<file path="src/rtl/if_fetch_resp_if.sv">
// Fetch-response bundle: IF request, instruction-memory port and ID output.
// slave = the fetch responder, master = the surrounding IF/memory/ID side.
interface if_fetch_resp_if #(
  parameter int unsigned ADDR_W = 64,
  parameter int unsigned DATA_W = 64
);
  logic              req_valid;
  logic [ADDR_W-1:0] req_pc;
  logic              req_ready;
  logic              flush;
  logic              mem_req_valid;
  logic [ADDR_W-1:0] mem_req_addr;
  logic              mem_req_ready;
  logic              mem_resp_valid;
  logic [DATA_W-1:0] mem_resp_data;
  logic              inst_valid;
  logic              inst_ready;
  logic [31:0]       inst;
  logic [ADDR_W-1:0] inst_pc;
  logic              inst_misal;

  modport slave (
    input  req_valid, req_pc, flush, mem_req_ready, mem_resp_valid,
           mem_resp_data, inst_ready,
    output req_ready, mem_req_valid, mem_req_addr, inst_valid, inst,
           inst_pc, inst_misal
  );

  modport master (
    output req_valid, req_pc, flush, mem_req_ready, mem_resp_valid,
           mem_resp_data, inst_ready,
    input  req_ready, mem_req_valid, mem_req_addr, inst_valid, inst,
           inst_pc, inst_misal
  );
endinterface

</file>
<file path="src/rtl/if_fetch_resp.sv">
// Fetch responder: single-outstanding I-memory read per accepted PC, selects
// the 32-bit half of the returned word and holds it for ID until consumed.
module if_fetch_resp #(
  parameter int unsigned ADDR_W   = 64,
  parameter int unsigned DATA_W   = 64,
  parameter logic [31:0] NOP_INST = 32'h00000013
) (
  input  logic             clk,
  input  logic             rst,
  if_fetch_resp_if.slave   bus
);

  typedef enum logic [1:0] {IDLE, REQ, WAIT, HOLD} state_t;

  state_t            state;
  logic              kill;
  logic [ADDR_W-1:0] pc_q;
  logic              fire;
  logic              misal;

  always_comb begin
    bus.req_ready = ~bus.flush & ~kill &
                    ((state == IDLE) | ((state == HOLD) & bus.inst_ready));
    fire  = bus.req_valid & bus.req_ready;
    misal = |bus.req_pc[1:0];
  end

  always_ff @(posedge clk or posedge rst) begin
    if (rst) begin
      state             <= IDLE;
      kill              <= 1'b0;
      pc_q              <= '0;
      bus.mem_req_valid <= 1'b0;
      bus.mem_req_addr  <= '0;
      bus.inst_valid    <= 1'b0;
      bus.inst          <= '0;
      bus.inst_pc       <= '0;
      bus.inst_misal    <= 1'b0;
    end else begin
      unique case (state)
        IDLE: ;
        REQ: begin
          // A flushed request is still completed so the bus sees no withdrawal.
          if (bus.flush) kill <= 1'b1;
          if (bus.mem_req_ready) begin
            bus.mem_req_valid <= 1'b0;
            state             <= WAIT;
          end
        end
        WAIT: begin
          if (bus.mem_resp_valid) begin
            if (kill | bus.flush) begin
              kill  <= 1'b0;
              state <= IDLE;
            end else begin
              bus.inst       <= pc_q[2] ? bus.mem_resp_data[63:32]
                                        : bus.mem_resp_data[31:0];
              bus.inst_pc    <= pc_q;
              bus.inst_misal <= 1'b0;
              bus.inst_valid <= 1'b1;
              state          <= HOLD;
            end
          end else if (bus.flush) begin
            kill <= 1'b1;
          end
        end
        HOLD: begin
          if (bus.flush | bus.inst_ready) begin
            bus.inst_valid <= 1'b0;
            state          <= IDLE;
          end
        end
        default: state <= IDLE;
      endcase

      // Acceptance overrides the per-state defaults above (IDLE or drained HOLD).
      if (fire) begin
        if (misal) begin
          bus.inst       <= NOP_INST;
          bus.inst_pc    <= bus.req_pc;
          bus.inst_misal <= 1'b1;
          bus.inst_valid <= 1'b1;
          state          <= HOLD;
        end else begin
          pc_q              <= bus.req_pc;
          bus.mem_req_valid <= 1'b1;
          bus.mem_req_addr  <= {bus.req_pc[ADDR_W-1:3], 3'b000};
          state             <= REQ;
        end
      end
    end
  end

endmodule

</file>
<file path="src/flat_wrapper.sv">
// flat-port wrapper written by rule: the top's interface ports become plain ports
module if_fetch_resp_flat 
#(
  parameter int unsigned ADDR_W   = 64,
  parameter int unsigned DATA_W   = 64,
  parameter logic [31:0] NOP_INST = 32'h00000013
)
  (clk, rst, bus_req_valid, bus_req_pc, bus_flush, bus_mem_req_ready, bus_mem_resp_valid, bus_mem_resp_data, bus_inst_ready, bus_req_ready, bus_mem_req_valid, bus_mem_req_addr, bus_inst_valid, bus_inst, bus_inst_pc, bus_inst_misal);
  if_fetch_resp_if #(.ADDR_W(ADDR_W), .DATA_W(DATA_W)) bus_i ();
  input  logic clk;
  input  logic rst;
  input wire logic [$bits(bus_i.req_valid)-1:0] bus_req_valid;
  input wire logic [$bits(bus_i.req_pc)-1:0] bus_req_pc;
  input wire logic [$bits(bus_i.flush)-1:0] bus_flush;
  input wire logic [$bits(bus_i.mem_req_ready)-1:0] bus_mem_req_ready;
  input wire logic [$bits(bus_i.mem_resp_valid)-1:0] bus_mem_resp_valid;
  input wire logic [$bits(bus_i.mem_resp_data)-1:0] bus_mem_resp_data;
  input wire logic [$bits(bus_i.inst_ready)-1:0] bus_inst_ready;
  output wire logic [$bits(bus_i.req_ready)-1:0] bus_req_ready;
  output wire logic [$bits(bus_i.mem_req_valid)-1:0] bus_mem_req_valid;
  output wire logic [$bits(bus_i.mem_req_addr)-1:0] bus_mem_req_addr;
  output wire logic [$bits(bus_i.inst_valid)-1:0] bus_inst_valid;
  output wire logic [$bits(bus_i.inst)-1:0] bus_inst;
  output wire logic [$bits(bus_i.inst_pc)-1:0] bus_inst_pc;
  output wire logic [$bits(bus_i.inst_misal)-1:0] bus_inst_misal;
  assign bus_i.req_valid = bus_req_valid;
  assign bus_i.req_pc = bus_req_pc;
  assign bus_i.flush = bus_flush;
  assign bus_i.mem_req_ready = bus_mem_req_ready;
  assign bus_i.mem_resp_valid = bus_mem_resp_valid;
  assign bus_i.mem_resp_data = bus_mem_resp_data;
  assign bus_i.inst_ready = bus_inst_ready;
  assign bus_req_ready = bus_i.req_ready;
  assign bus_mem_req_valid = bus_i.mem_req_valid;
  assign bus_mem_req_addr = bus_i.mem_req_addr;
  assign bus_inst_valid = bus_i.inst_valid;
  assign bus_inst = bus_i.inst;
  assign bus_inst_pc = bus_i.inst_pc;
  assign bus_inst_misal = bus_i.inst_misal;
  if_fetch_resp #(.ADDR_W(ADDR_W), .DATA_W(DATA_W), .NOP_INST(NOP_INST)) u_core (.clk(clk), .rst(rst), .bus(bus_i));
endmodule
</file>
<file path="config.mk">
export PLATFORM = asap7
export DESIGN_NAME = if_fetch_resp_flat
export DESIGN_NICKNAME = d
export VERILOG_FILES = /design/src/rtl/if_fetch_resp_if.sv /design/src/rtl/if_fetch_resp.sv /design/src/flat_wrapper.sv
export SDC_FILE = /design/constraint.sdc
export NUM_CORES = 1
export LEC_CHECK = 0
export BUFFER_PORTS_ARGS = -buffer_cell BUFx4_ASAP7_75t_R
export CELL_PAD_IN_SITES_DETAIL_PLACEMENT = 1
export CELL_PAD_IN_SITES_GLOBAL_PLACEMENT = 2
export CORE_MARGIN = 1
export CORE_UTILIZATION = 37
export CORNER = BC
export CTS_CLUSTER_SIZE = 10
export DETAILED_ROUTE_END_ITERATION = 10
export HOLD_SLACK_MARGIN = 2.0
export PLACE_DENSITY = 0.95
export SYNTH_ARGS = -nofsm -noshare
export SYNTH_HDL_FRONTEND = slang
export SYNTH_SLANG_ARGS = --single-unit
</file>
<file path="constraint.sdc">
# times in ps, capacitances in fF
create_clock -name clk -period 910 [get_ports clk]
set_input_delay 182 -clock clk [delete_from_list [all_inputs] [get_ports clk]]
set_output_delay 182 -clock clk [all_outputs]
set_load 2 [all_outputs]
</file>
==> results of run 1 <==
[final cells by class]
cell class / count / area [sq um]
Fill cell: 2467 / 198
Sequential cell: 166 / 62.9
Multi-Input combinational cell: 541 / 56.1
Timing Repair Buffer: 302 / 30.9
Inverter: 173 / 7.61
Tie cell: 169 / 7.39
Clock buffer: 23 / 4.65
Tap cell: 142 / 4.14
Clock inverter: 9 / 0.744
[worst register-to-register path: stages (launching register included)]
cell	delay, ps
DFFASRHQNx1	59
INVx2	76
OR3x2	64
BUFx6f	24
OR4x1	186
OA21x2	15
[power breakdown]
group | total (mW) | switching [mW] | internal, mW
clock network | 0.261 | 0.113 | 0.148
registers | 0.553 | 0.0684 | 0.485
logic | 0.936 | 0.434 | 0.502
[cells by family (layout without fill, tap and decap cells)]
| family | after synthesis | count (layout) | synth area share |
|---|---|---|---|
| DFF | 166 | 166 | 0.448 |
| and+or+nand+nor | 279 | 279 | 0.208 |
| AOI/OAI and AO/OA | 262 | 262 | 0.192 |
| buffers and inverters | 350 | 507 | 0.151 |
| other | 2 | 169 | 0.000623 |
[routing by layer]
layer  global-route usage  up-vias  part of all wire
M2                  0.265     6694              0.38
M5                 0.0221        0             0.029
M7                      0        -                 0
M4                 0.0403      156              0.12
M1                      -     4105                 -
M3                  0.216      970              0.47
M6                      0        0                 0
[stage by stage]
step / area, sq um / worst slack (ps) / power [mW] / hold slack, ps
floorplan: 148 / 416 / 1.23 / 40.5
global placement: 169 / 364 / 1.49 / 42.5
detailed placement: 169 / 360 / 1.49 / 42.4
CTS: 175 / 421 / 1.76 / 43.2
global route: 175 / 398 / 1.81 / 44.3
finish: 175 / 402 / 1.75 / 43.2
[worst max-delay path by stage]
| stage | end | slack (ps) |
|---|---|---|
| 3_5_place_dp | u_core.bus.inst[15] | 360 |
| 4_1_cts | bus_req_ready | 421 |
| 6_report | u_core.bus.inst[15] | 402 |
| 5_1_grt | u_core.bus.inst[28] | 398 |
| 2_1_floorplan | u_core.bus.inst[0] | 416 |
| 3_3_place_gp | u_core.bus.inst[25] | 364 |
[cells in the mapped netlist]
cell and n:
AND2x2 34, AND2x4 1, AND3x1 3, AND5x2 1, AO21x1 32, AO32x1 2, AOI21x1 1, BUFx2 152
BUFx3 15, BUFx4f 6, BUFx6f 4, DFFASRHQNx1 166, INVx1 172, INVx2 1, NAND2x1 38, NOR2x1 5
OA211x2 35, OA21x2 188, OAI21x1 4, OR3x1 9, OR4x1 64, OR5x1 124, TIEHIx1 1, TIELOx1 1
[flip-flops by register name, summed over array words and instances, names as in the netlist]
register / cells
u_core.bus.inst: 32
u_core.bus.mem_req_addr: 1
u_core.bus.inst_valid: 1
u_core.bus.inst_pc: 64
u_core.state: 2
u_core.kill: 1
u_core.pc_q: 63
u_core.bus.inst_misal: 1
u_core.bus.mem_req_valid: 1
==> results.toml, run 1 <==
[outcome]
status = "complete, but fails checks"
violations = "max-slew violations"

[timing]
max_slew.worst_pin.slew_ps = 382
skew_ps = 4.64
finalMaxSlewViolations = 48
rsz0062_at_grt = "false"
hold_violations = 0
setup_viol = 0
fmax_mhz = 1970
post-route-period-util = 0.558
slew_headroom = -0.194
min_period_ps = 508
setup-tns-final_ps = 0

[route]
routed_wl_mm = 4.28
m2_length_mm = 1.62
dr.pass1.iters = 4
first_iter_violations = 272
route.m3.wl_mm = 2.01
remaining_drc_errors = 0
dr_total_vias = 11900
dr_wl_m4_um = 527
wl_per_cell_um = 2.81
via_per_inst = 7.82
ant_nets = 0

[placement]
portBuffers = 295
dp_cells = 1493
place_congestion = 0.560
dp_hpwl_mm = 2.72

[finish]
fin_util = 0.468
final_common_cell = "BUFx4"
num_antenna_cells = 0
layout_common_cells = "BUFx4, OA21x2, INVx1"
nets = 1505
stdcell_count = 1525
drive_gt1_frac = 0.432
syn_to_final_growth_pct = 24.3

[cts]
path_clk_slew_ps = 12
post-cts-setup-buffers = 0
cts_buffer_depth = 2
cts_tree = "built"
post_cts_resized = 0
cts_max_level = 4
numCtsBuffers = 17
clock_sinks = 166
cts_hold_buf = 0
clk_latency_ps = 65
root_buffer = "BUFx4"

[floorplanning]
die_y_um = 21.5
start_util = 0.377
num_rows = 71
core-area_sq_um = 373
die-area_sq_um = 461
io_pins = 299
die_x_um = 21.5

[pwr]
power.leakage_nw = 86.1
irDropWorstVdd_uv = 3090
power_density_nw_per_um2 = 10000

[yosys]
netlist_instances = 1059
ys_seq_area_frac = 0.448
synth-seq-cells = 166
yosys_warnings = 1
yosysTopAreaCell = "DFFASRHQNx1"
synthTopCellsByArea = "DFFASRHQNx1, OA21x2, OR5x1, BUFx2, INVx1"
synth_area_sq_um = 140
ys_types = 24
netlist.area_leader.share = 0.448
syn_area_per_cell_sq_um = 0.133

[critical_path]
reg2reg_from = "u_core.kill"
cpMaxStageDelayCell = "NOR2x1"
crit_family = "simple AND/OR/NAND/NOR gates"
r2r_cells = 5
start_kind = "input port"
cp.required_ps = 964
r2r_end = "u_core.bus.inst_pc[2]"
cp_cell_sequence = "BUFx4, NOR2x1, BUFx3, OR3x1, OA211x2"
critPathMaxFanout = 66
crit_buf_inv = 2
cp-startpoint = "bus_req_pc[0]"
critical_path_depth = 5
slowest_delay_ps = 106
critPathArrivalTime_ps = 562
endpoint_kind = "register"
path_class = "in -> reg"
reg2reg_slack_ps = 480

[grt]
grt_pass1_vias = 10900
grt_first_pass_wirelength_mm = 6.37
grt_max_degree = 126
grt_overflow_total = 0
grtUsageTotal = 0.111

[job]
maxCapViolations = 0

[min_path]
holdPathEnd = "u_core.pc_q[1]"
hold_path_class = "reg -> reg"
min_from = "u_core.pc_q[1]"
holdPathStages = 1
(Power assumes the default switching activity.)
==> run 2, diff against run 1 <==
CORE_UTILIZATION = 31   (was 37)
PLACE_DENSITY = 0.88   (was 0.95)
clock period = 455 ps   (was 910 ps; I/O delays follow)
==> run 2 against run 1 <==
Cell area increased by 1.2%. Final cell count rose by 1.6%. Largest power group unchanged. Non-clock buffer count up 11. Global-route usage down 1.3 points. The flow now finishes without violations. Count of clock-buffer cells in the layout increased by 5. Highest routed layer unchanged. Power increased by 100%.
==> results.toml, run 2 (synthesis results as in run 1) <==
[outcome]
status = "finished clean"

[critical_path]
cp.required_ps = 364
reg2reg_from = "u_core.state[1]"
cp_cell_sequence = "NOR2x1, AO21x1, AND3x1, BUFx4"
critPathArrivalTime_ps = 265
r2r_end = "u_core.pc_q[41]"
r2r_cells = 5
cpMaxStageDelayCell = "DFFASRHQNx1"
reg2reg_slack_ps = 143
slowest_delay_ps = 102
crit_family = "flip-flops"
endpoint_kind = "output pin"
critPathMaxFanout = 29
path_class = "reg -> out"
crit_buf_inv = 1
start_kind = "register"

[cts]
clk_latency_ps = 65
cts_tree = "built"
root_buffer = "BUFx4"
path_clk_slew_ps = 12
post-cts-setup-buffers = 0
numCtsBuffers = 17
cts_buffer_depth = 2
cts_hold_buf = 0
post_cts_resized = 0
cts_max_level = 4
clock_sinks = 166

[timing]
skew_ps = 4.58
fin_hold_ws_ps = 41.4
finalMaxSlewViolations = 0
setup-tns-final_ps = 0
rsz0062_at_grt = "false"
setup_viol = 0
post-route-period-util = 0.783
fmax_mhz = 2810
slew_headroom = 0.109
max_slew.worst_pin.slew_ps = 285
hold_violations = 0
min_period_ps = 356

[floorplanning]
start_util = 0.314
io_pins = 299
die-area_sq_um = 542
core-area_sq_um = 447
die_x_um = 23.3
num_rows = 78
die_y_um = 23.3

[finish]
top_regs = "u_core.bus.inst_pc (64), u_core.pc_q (63), u_core.bus.inst (32)"
fin_util = 0.395
stdcell_count = 1549
regMostFlops = "u_core.bus.inst_pc"
syn_to_final_growth_pct = 25.7
drive_gt1_frac = 0.437
layout_common_cells = "BUFx4, OA21x2, INVx1"
final_common_cell = "BUFx4"
num_antenna_cells = 0
largest_reg_flops = 64
nets = 1516

[route]
dr.pass1.iters = 4
via_per_inst = 7.66
remaining_drc_errors = 0
dr_total_vias = 11900
routed_wl_mm = 4.45
first_iter_violations = 310
wl_per_cell_um = 2.87
ant_nets = 0

[grt]
grtUsageTotal = 0.0980
grt_max_degree = 127
grt_overflow_total = 0
grt_first_pass_wirelength_mm = 6.59
grt_pass1_vias = 11000

[pwr]
power_density_nw_per_um2 = 20000
power.leakage_nw = 87.8
irDropWorstVdd_uv = 4450

[placement]
portBuffers = 295
dp_cells = 1518
dp_hpwl_mm = 2.96
place_congestion = 0.549

[job]
maxCapViolations = 0

[min_path]
hold_path_class = "in -> async"
[run 2: worst max path at each step]
stage | slack (ps) | from | to | depth (start not counted)
after global routing | 88 | u_core.state[1] | bus_req_ready | 4
after CTS | 95 | u_core.state[1] | bus_req_ready | 4
final | 99 | u_core.state[1] | bus_req_ready | 4
after floorplan | 52 | rst | u_core.bus.inst[0] | 1
after detailed placement | 108 | bus_req_pc[0] | u_core.pc_q[29] | 6
after global placement | 109 | bus_req_pc[0] | u_core.pc_q[36] | 6
[run 2: metal layers]
layer,part of all wire,GRT usage,wire length [um],vias to the layer above
M7,0,0,0,-
M6,0,0,0,0
M5,0.038,0.0274,168,0
M4,0.12,0.0371,541,154
M3,0.46,0.187,2040,924
M2,0.38,0.230,1690,6669
M1,-,-,-,4126
[run 2: per-stage QoR]
stage / total power, mW / area, sq um / setup slack (ps)
after global placement: 2.98 / 171 / 109
after detailed placement: 3.00 / 171 / 108
after floorplan: 2.46 / 148 / 51.9
after global routing: 3.66 / 177 / 88.3
final: 3.54 / 177 / 98.9
after CTS: 3.56 / 177 / 94.9
[run 2: where the power goes]
| part | leakage, nW | switching (mW) | internal [mW] | total (mW) |
|---|---|---|---|---|
| clock network | 5.43 | 0.214 | 0.342 | 0.556 |
| registers | 19.6 | 0.140 | 0.969 | 1.11 |
| logic | 62.8 | 0.869 | 1.00 | 1.87 |
| total | 87.8 | 1.22 | 2.31 | 3.54 |
[run 2: area by class of cell]
class                           count  area (sq um)
Clock buffer                       28          5.54
Clock inverter                      3         0.262
Fill cell                        2708           270
Inverter                          173          7.61
Multi-Input combinational cell    541          56.2
Sequential cell                   166          62.9
Tap cell                          156          4.55
Tie cell                          169          7.39
Timing Repair Buffer              313          32.0
[run 2: worst register-to-register path, stage by stage, from the launching register on]
cell         delay [ps]
DFFASRHQNx1          99
NOR2x1               26
AO21x1               23
AND3x2               56
BUFx6f               34
OA21x2               59
==> run 3, diff against run 2 <==
CORE_UTILIZATION = 34   (was 31)
PLACE_DENSITY = 0.91   (was 0.88)
clock period = 330 ps   (was 455 ps; I/O delays follow)
==> run 3 against run 2 <==
Sequential share of layout area decreased by 0.059 points. Largest power group unchanged. Register-to-register slack got worse by 100 ps. Wire length is 0.56% lower. Flip-flop and latch count unchanged. Combinational power grew 40%. First-iteration DRC count shrank 16%. Critical endpoint is now u_core.bus.inst_pc[46].
==> results.toml, run 3 (synthesis results as in run 1) <==
[outcome]
status = "finished clean"

[critical_path]
critPathMaxFanout = 67
r2r_end = "u_core.bus.inst_pc[46]"
cp.required_ps = 388
r2r_cells = 5
cpMaxStageDelayCell = "DFFASRHQNx1"
critPathArrivalTime_ps = 348
crit_family = "simple AND/OR/NAND/NOR gates"
crit_buf_inv = 2
slowest_delay_ps = 57
reg2reg_from = "u_core.kill"
path_class = "reg -> reg"
endpoint_kind = "register"
cp_cell_sequence = "INVx2, OR3x2, BUFx3, OR4x1, OA21x2"
start_kind = "register"
reg2reg_slack_ps = 41

[finish]
stdcell_area_sq_um = 177
drive_gt1_frac = 0.442
regMostFlops = "u_core.bus.inst_pc"
nets = 1529
layout_common_cells = "BUFx4, OA21x2, INVx1"
num_antenna_cells = 0
final_common_cell = "BUFx4"
largest_reg_flops = 64
syn_to_final_growth_pct = 26.0
top_regs = "u_core.bus.inst_pc (64), u_core.pc_q (63), u_core.bus.inst (32)"

[timing]
max_slew.worst_pin.slew_ps = 205
finalMaxSlewViolations = 0
fmax_mhz = 3450
hold_violations = 0
skew_ps = 3.97
fin_hold_ws_ps = 28.7
min_period_ps = 289
rsz0062_at_grt = "false"
setup_viol = 0
post-route-period-util = 0.877
slew_headroom = 0.359
setup-tns-final_ps = 0

[cts]
cts_max_level = 4
numCtsBuffers = 17
cts_hold_buf = 0
post-cts-setup-buffers = 0
clock_sinks = 166
cts_buffer_depth = 2
root_buffer = "BUFx4"
cts_tree = "built"
path_clk_slew_ps = 13
clk_latency_ps = 64
post_cts_resized = 0

[placement]
portBuffers = 295
dp_hpwl_mm = 2.97
place_congestion = 0.566
place_area_sq_um = 172

[route]
dr_total_vias = 12200
wl_per_cell_um = 2.84
via_per_inst = 7.84
first_iter_violations = 259
ant_nets = 0
dr.pass1.iters = 4
remaining_drc_errors = 0
routed_wl_mm = 4.42

[floorplanning]
io_pins = 299
num_rows = 74
die_x_um = 22.3
start_util = 0.347
die_y_um = 22.3
core-area_sq_um = 405
die-area_sq_um = 498

[pwr]
power.leakage_nw = 88.2
power_density_nw_per_um2 = 27200
irDropWorstVdd_uv = 5410

[min_path]
hold_path_class = "in -> async"

[grt]
grt_overflow_total = 0
grt_pass1_vias = 10800
grt_first_pass_wirelength_mm = 6.54
grtUsageTotal = 0.105
grt_max_degree = 68

[job]
maxCapViolations = 0
-- run 3: cell type report --
cell class / instances / area [sq um]
Clock buffer: 27 / 4.77
Tie cell: 169 / 7.39
Tap cell: 148 / 4.32
Multi-Input combinational cell: 541 / 56.1
Clock inverter: 5 / 0.423
Timing Repair Buffer: 326 / 33.2
Sequential cell: 166 / 62.9
Fill cell: 2621 / 228
Inverter: 173 / 7.61
-- run 3: how the worst max path moves through the flow --
stage	cells past startpoint	slack [ps]	start	end
floorplan	1	113	rst	u_core.bus.inst[0]
global placement	6	64	bus_flush	u_core.bus.inst_pc[22]
detailed placement	6	62	bus_flush	u_core.bus.inst_pc[8]
CTS	4	45	u_core.state[0]	bus_req_ready
global route	4	38	u_core.state[0]	bus_req_ready
finish	5	41	u_core.kill	u_core.bus.inst_pc[46]
-- run 3: stage by stage --
stage	instances	setup WS [ps]	total power, mW	utilization
after CTS	1555	45.3	4.83	0.437
final	1555	40.5	4.81	0.437
after floorplan	1226	113	3.38	-
after global placement	1523	63.9	4.12	0.424
after detailed placement	1523	62.0	4.14	0.424
after global routing	1555	38.0	4.97	0.437
-- run 3: power by group --
part | switching (mW) | internal (mW) | leakage, nW
Combinational | 1.23 | 1.39 | 63.9
Clock | 0.296 | 0.398 | 4.68
Sequential | 0.159 | 1.33 | 19.6
Total | 1.69 | 3.13 | 88.2
-- run 3: worst register-to-register path: stages (launching register included) --
cell and delay [ps]:
DFFASRHQNx1 57, INVx2 29, OR3x2 42, BUFx3 34, OR4x1 107, OA21x2 14
-- run 3: routing by layer --
metal,wire (um),up-vias,track usage
M1,-,4153,-
M2,1700,6885,0.253
M3,2020,992,0.196
M4,558,154,0.0429
M5,142,0,0.0239
M6,0,0,0
M7,0,-,0
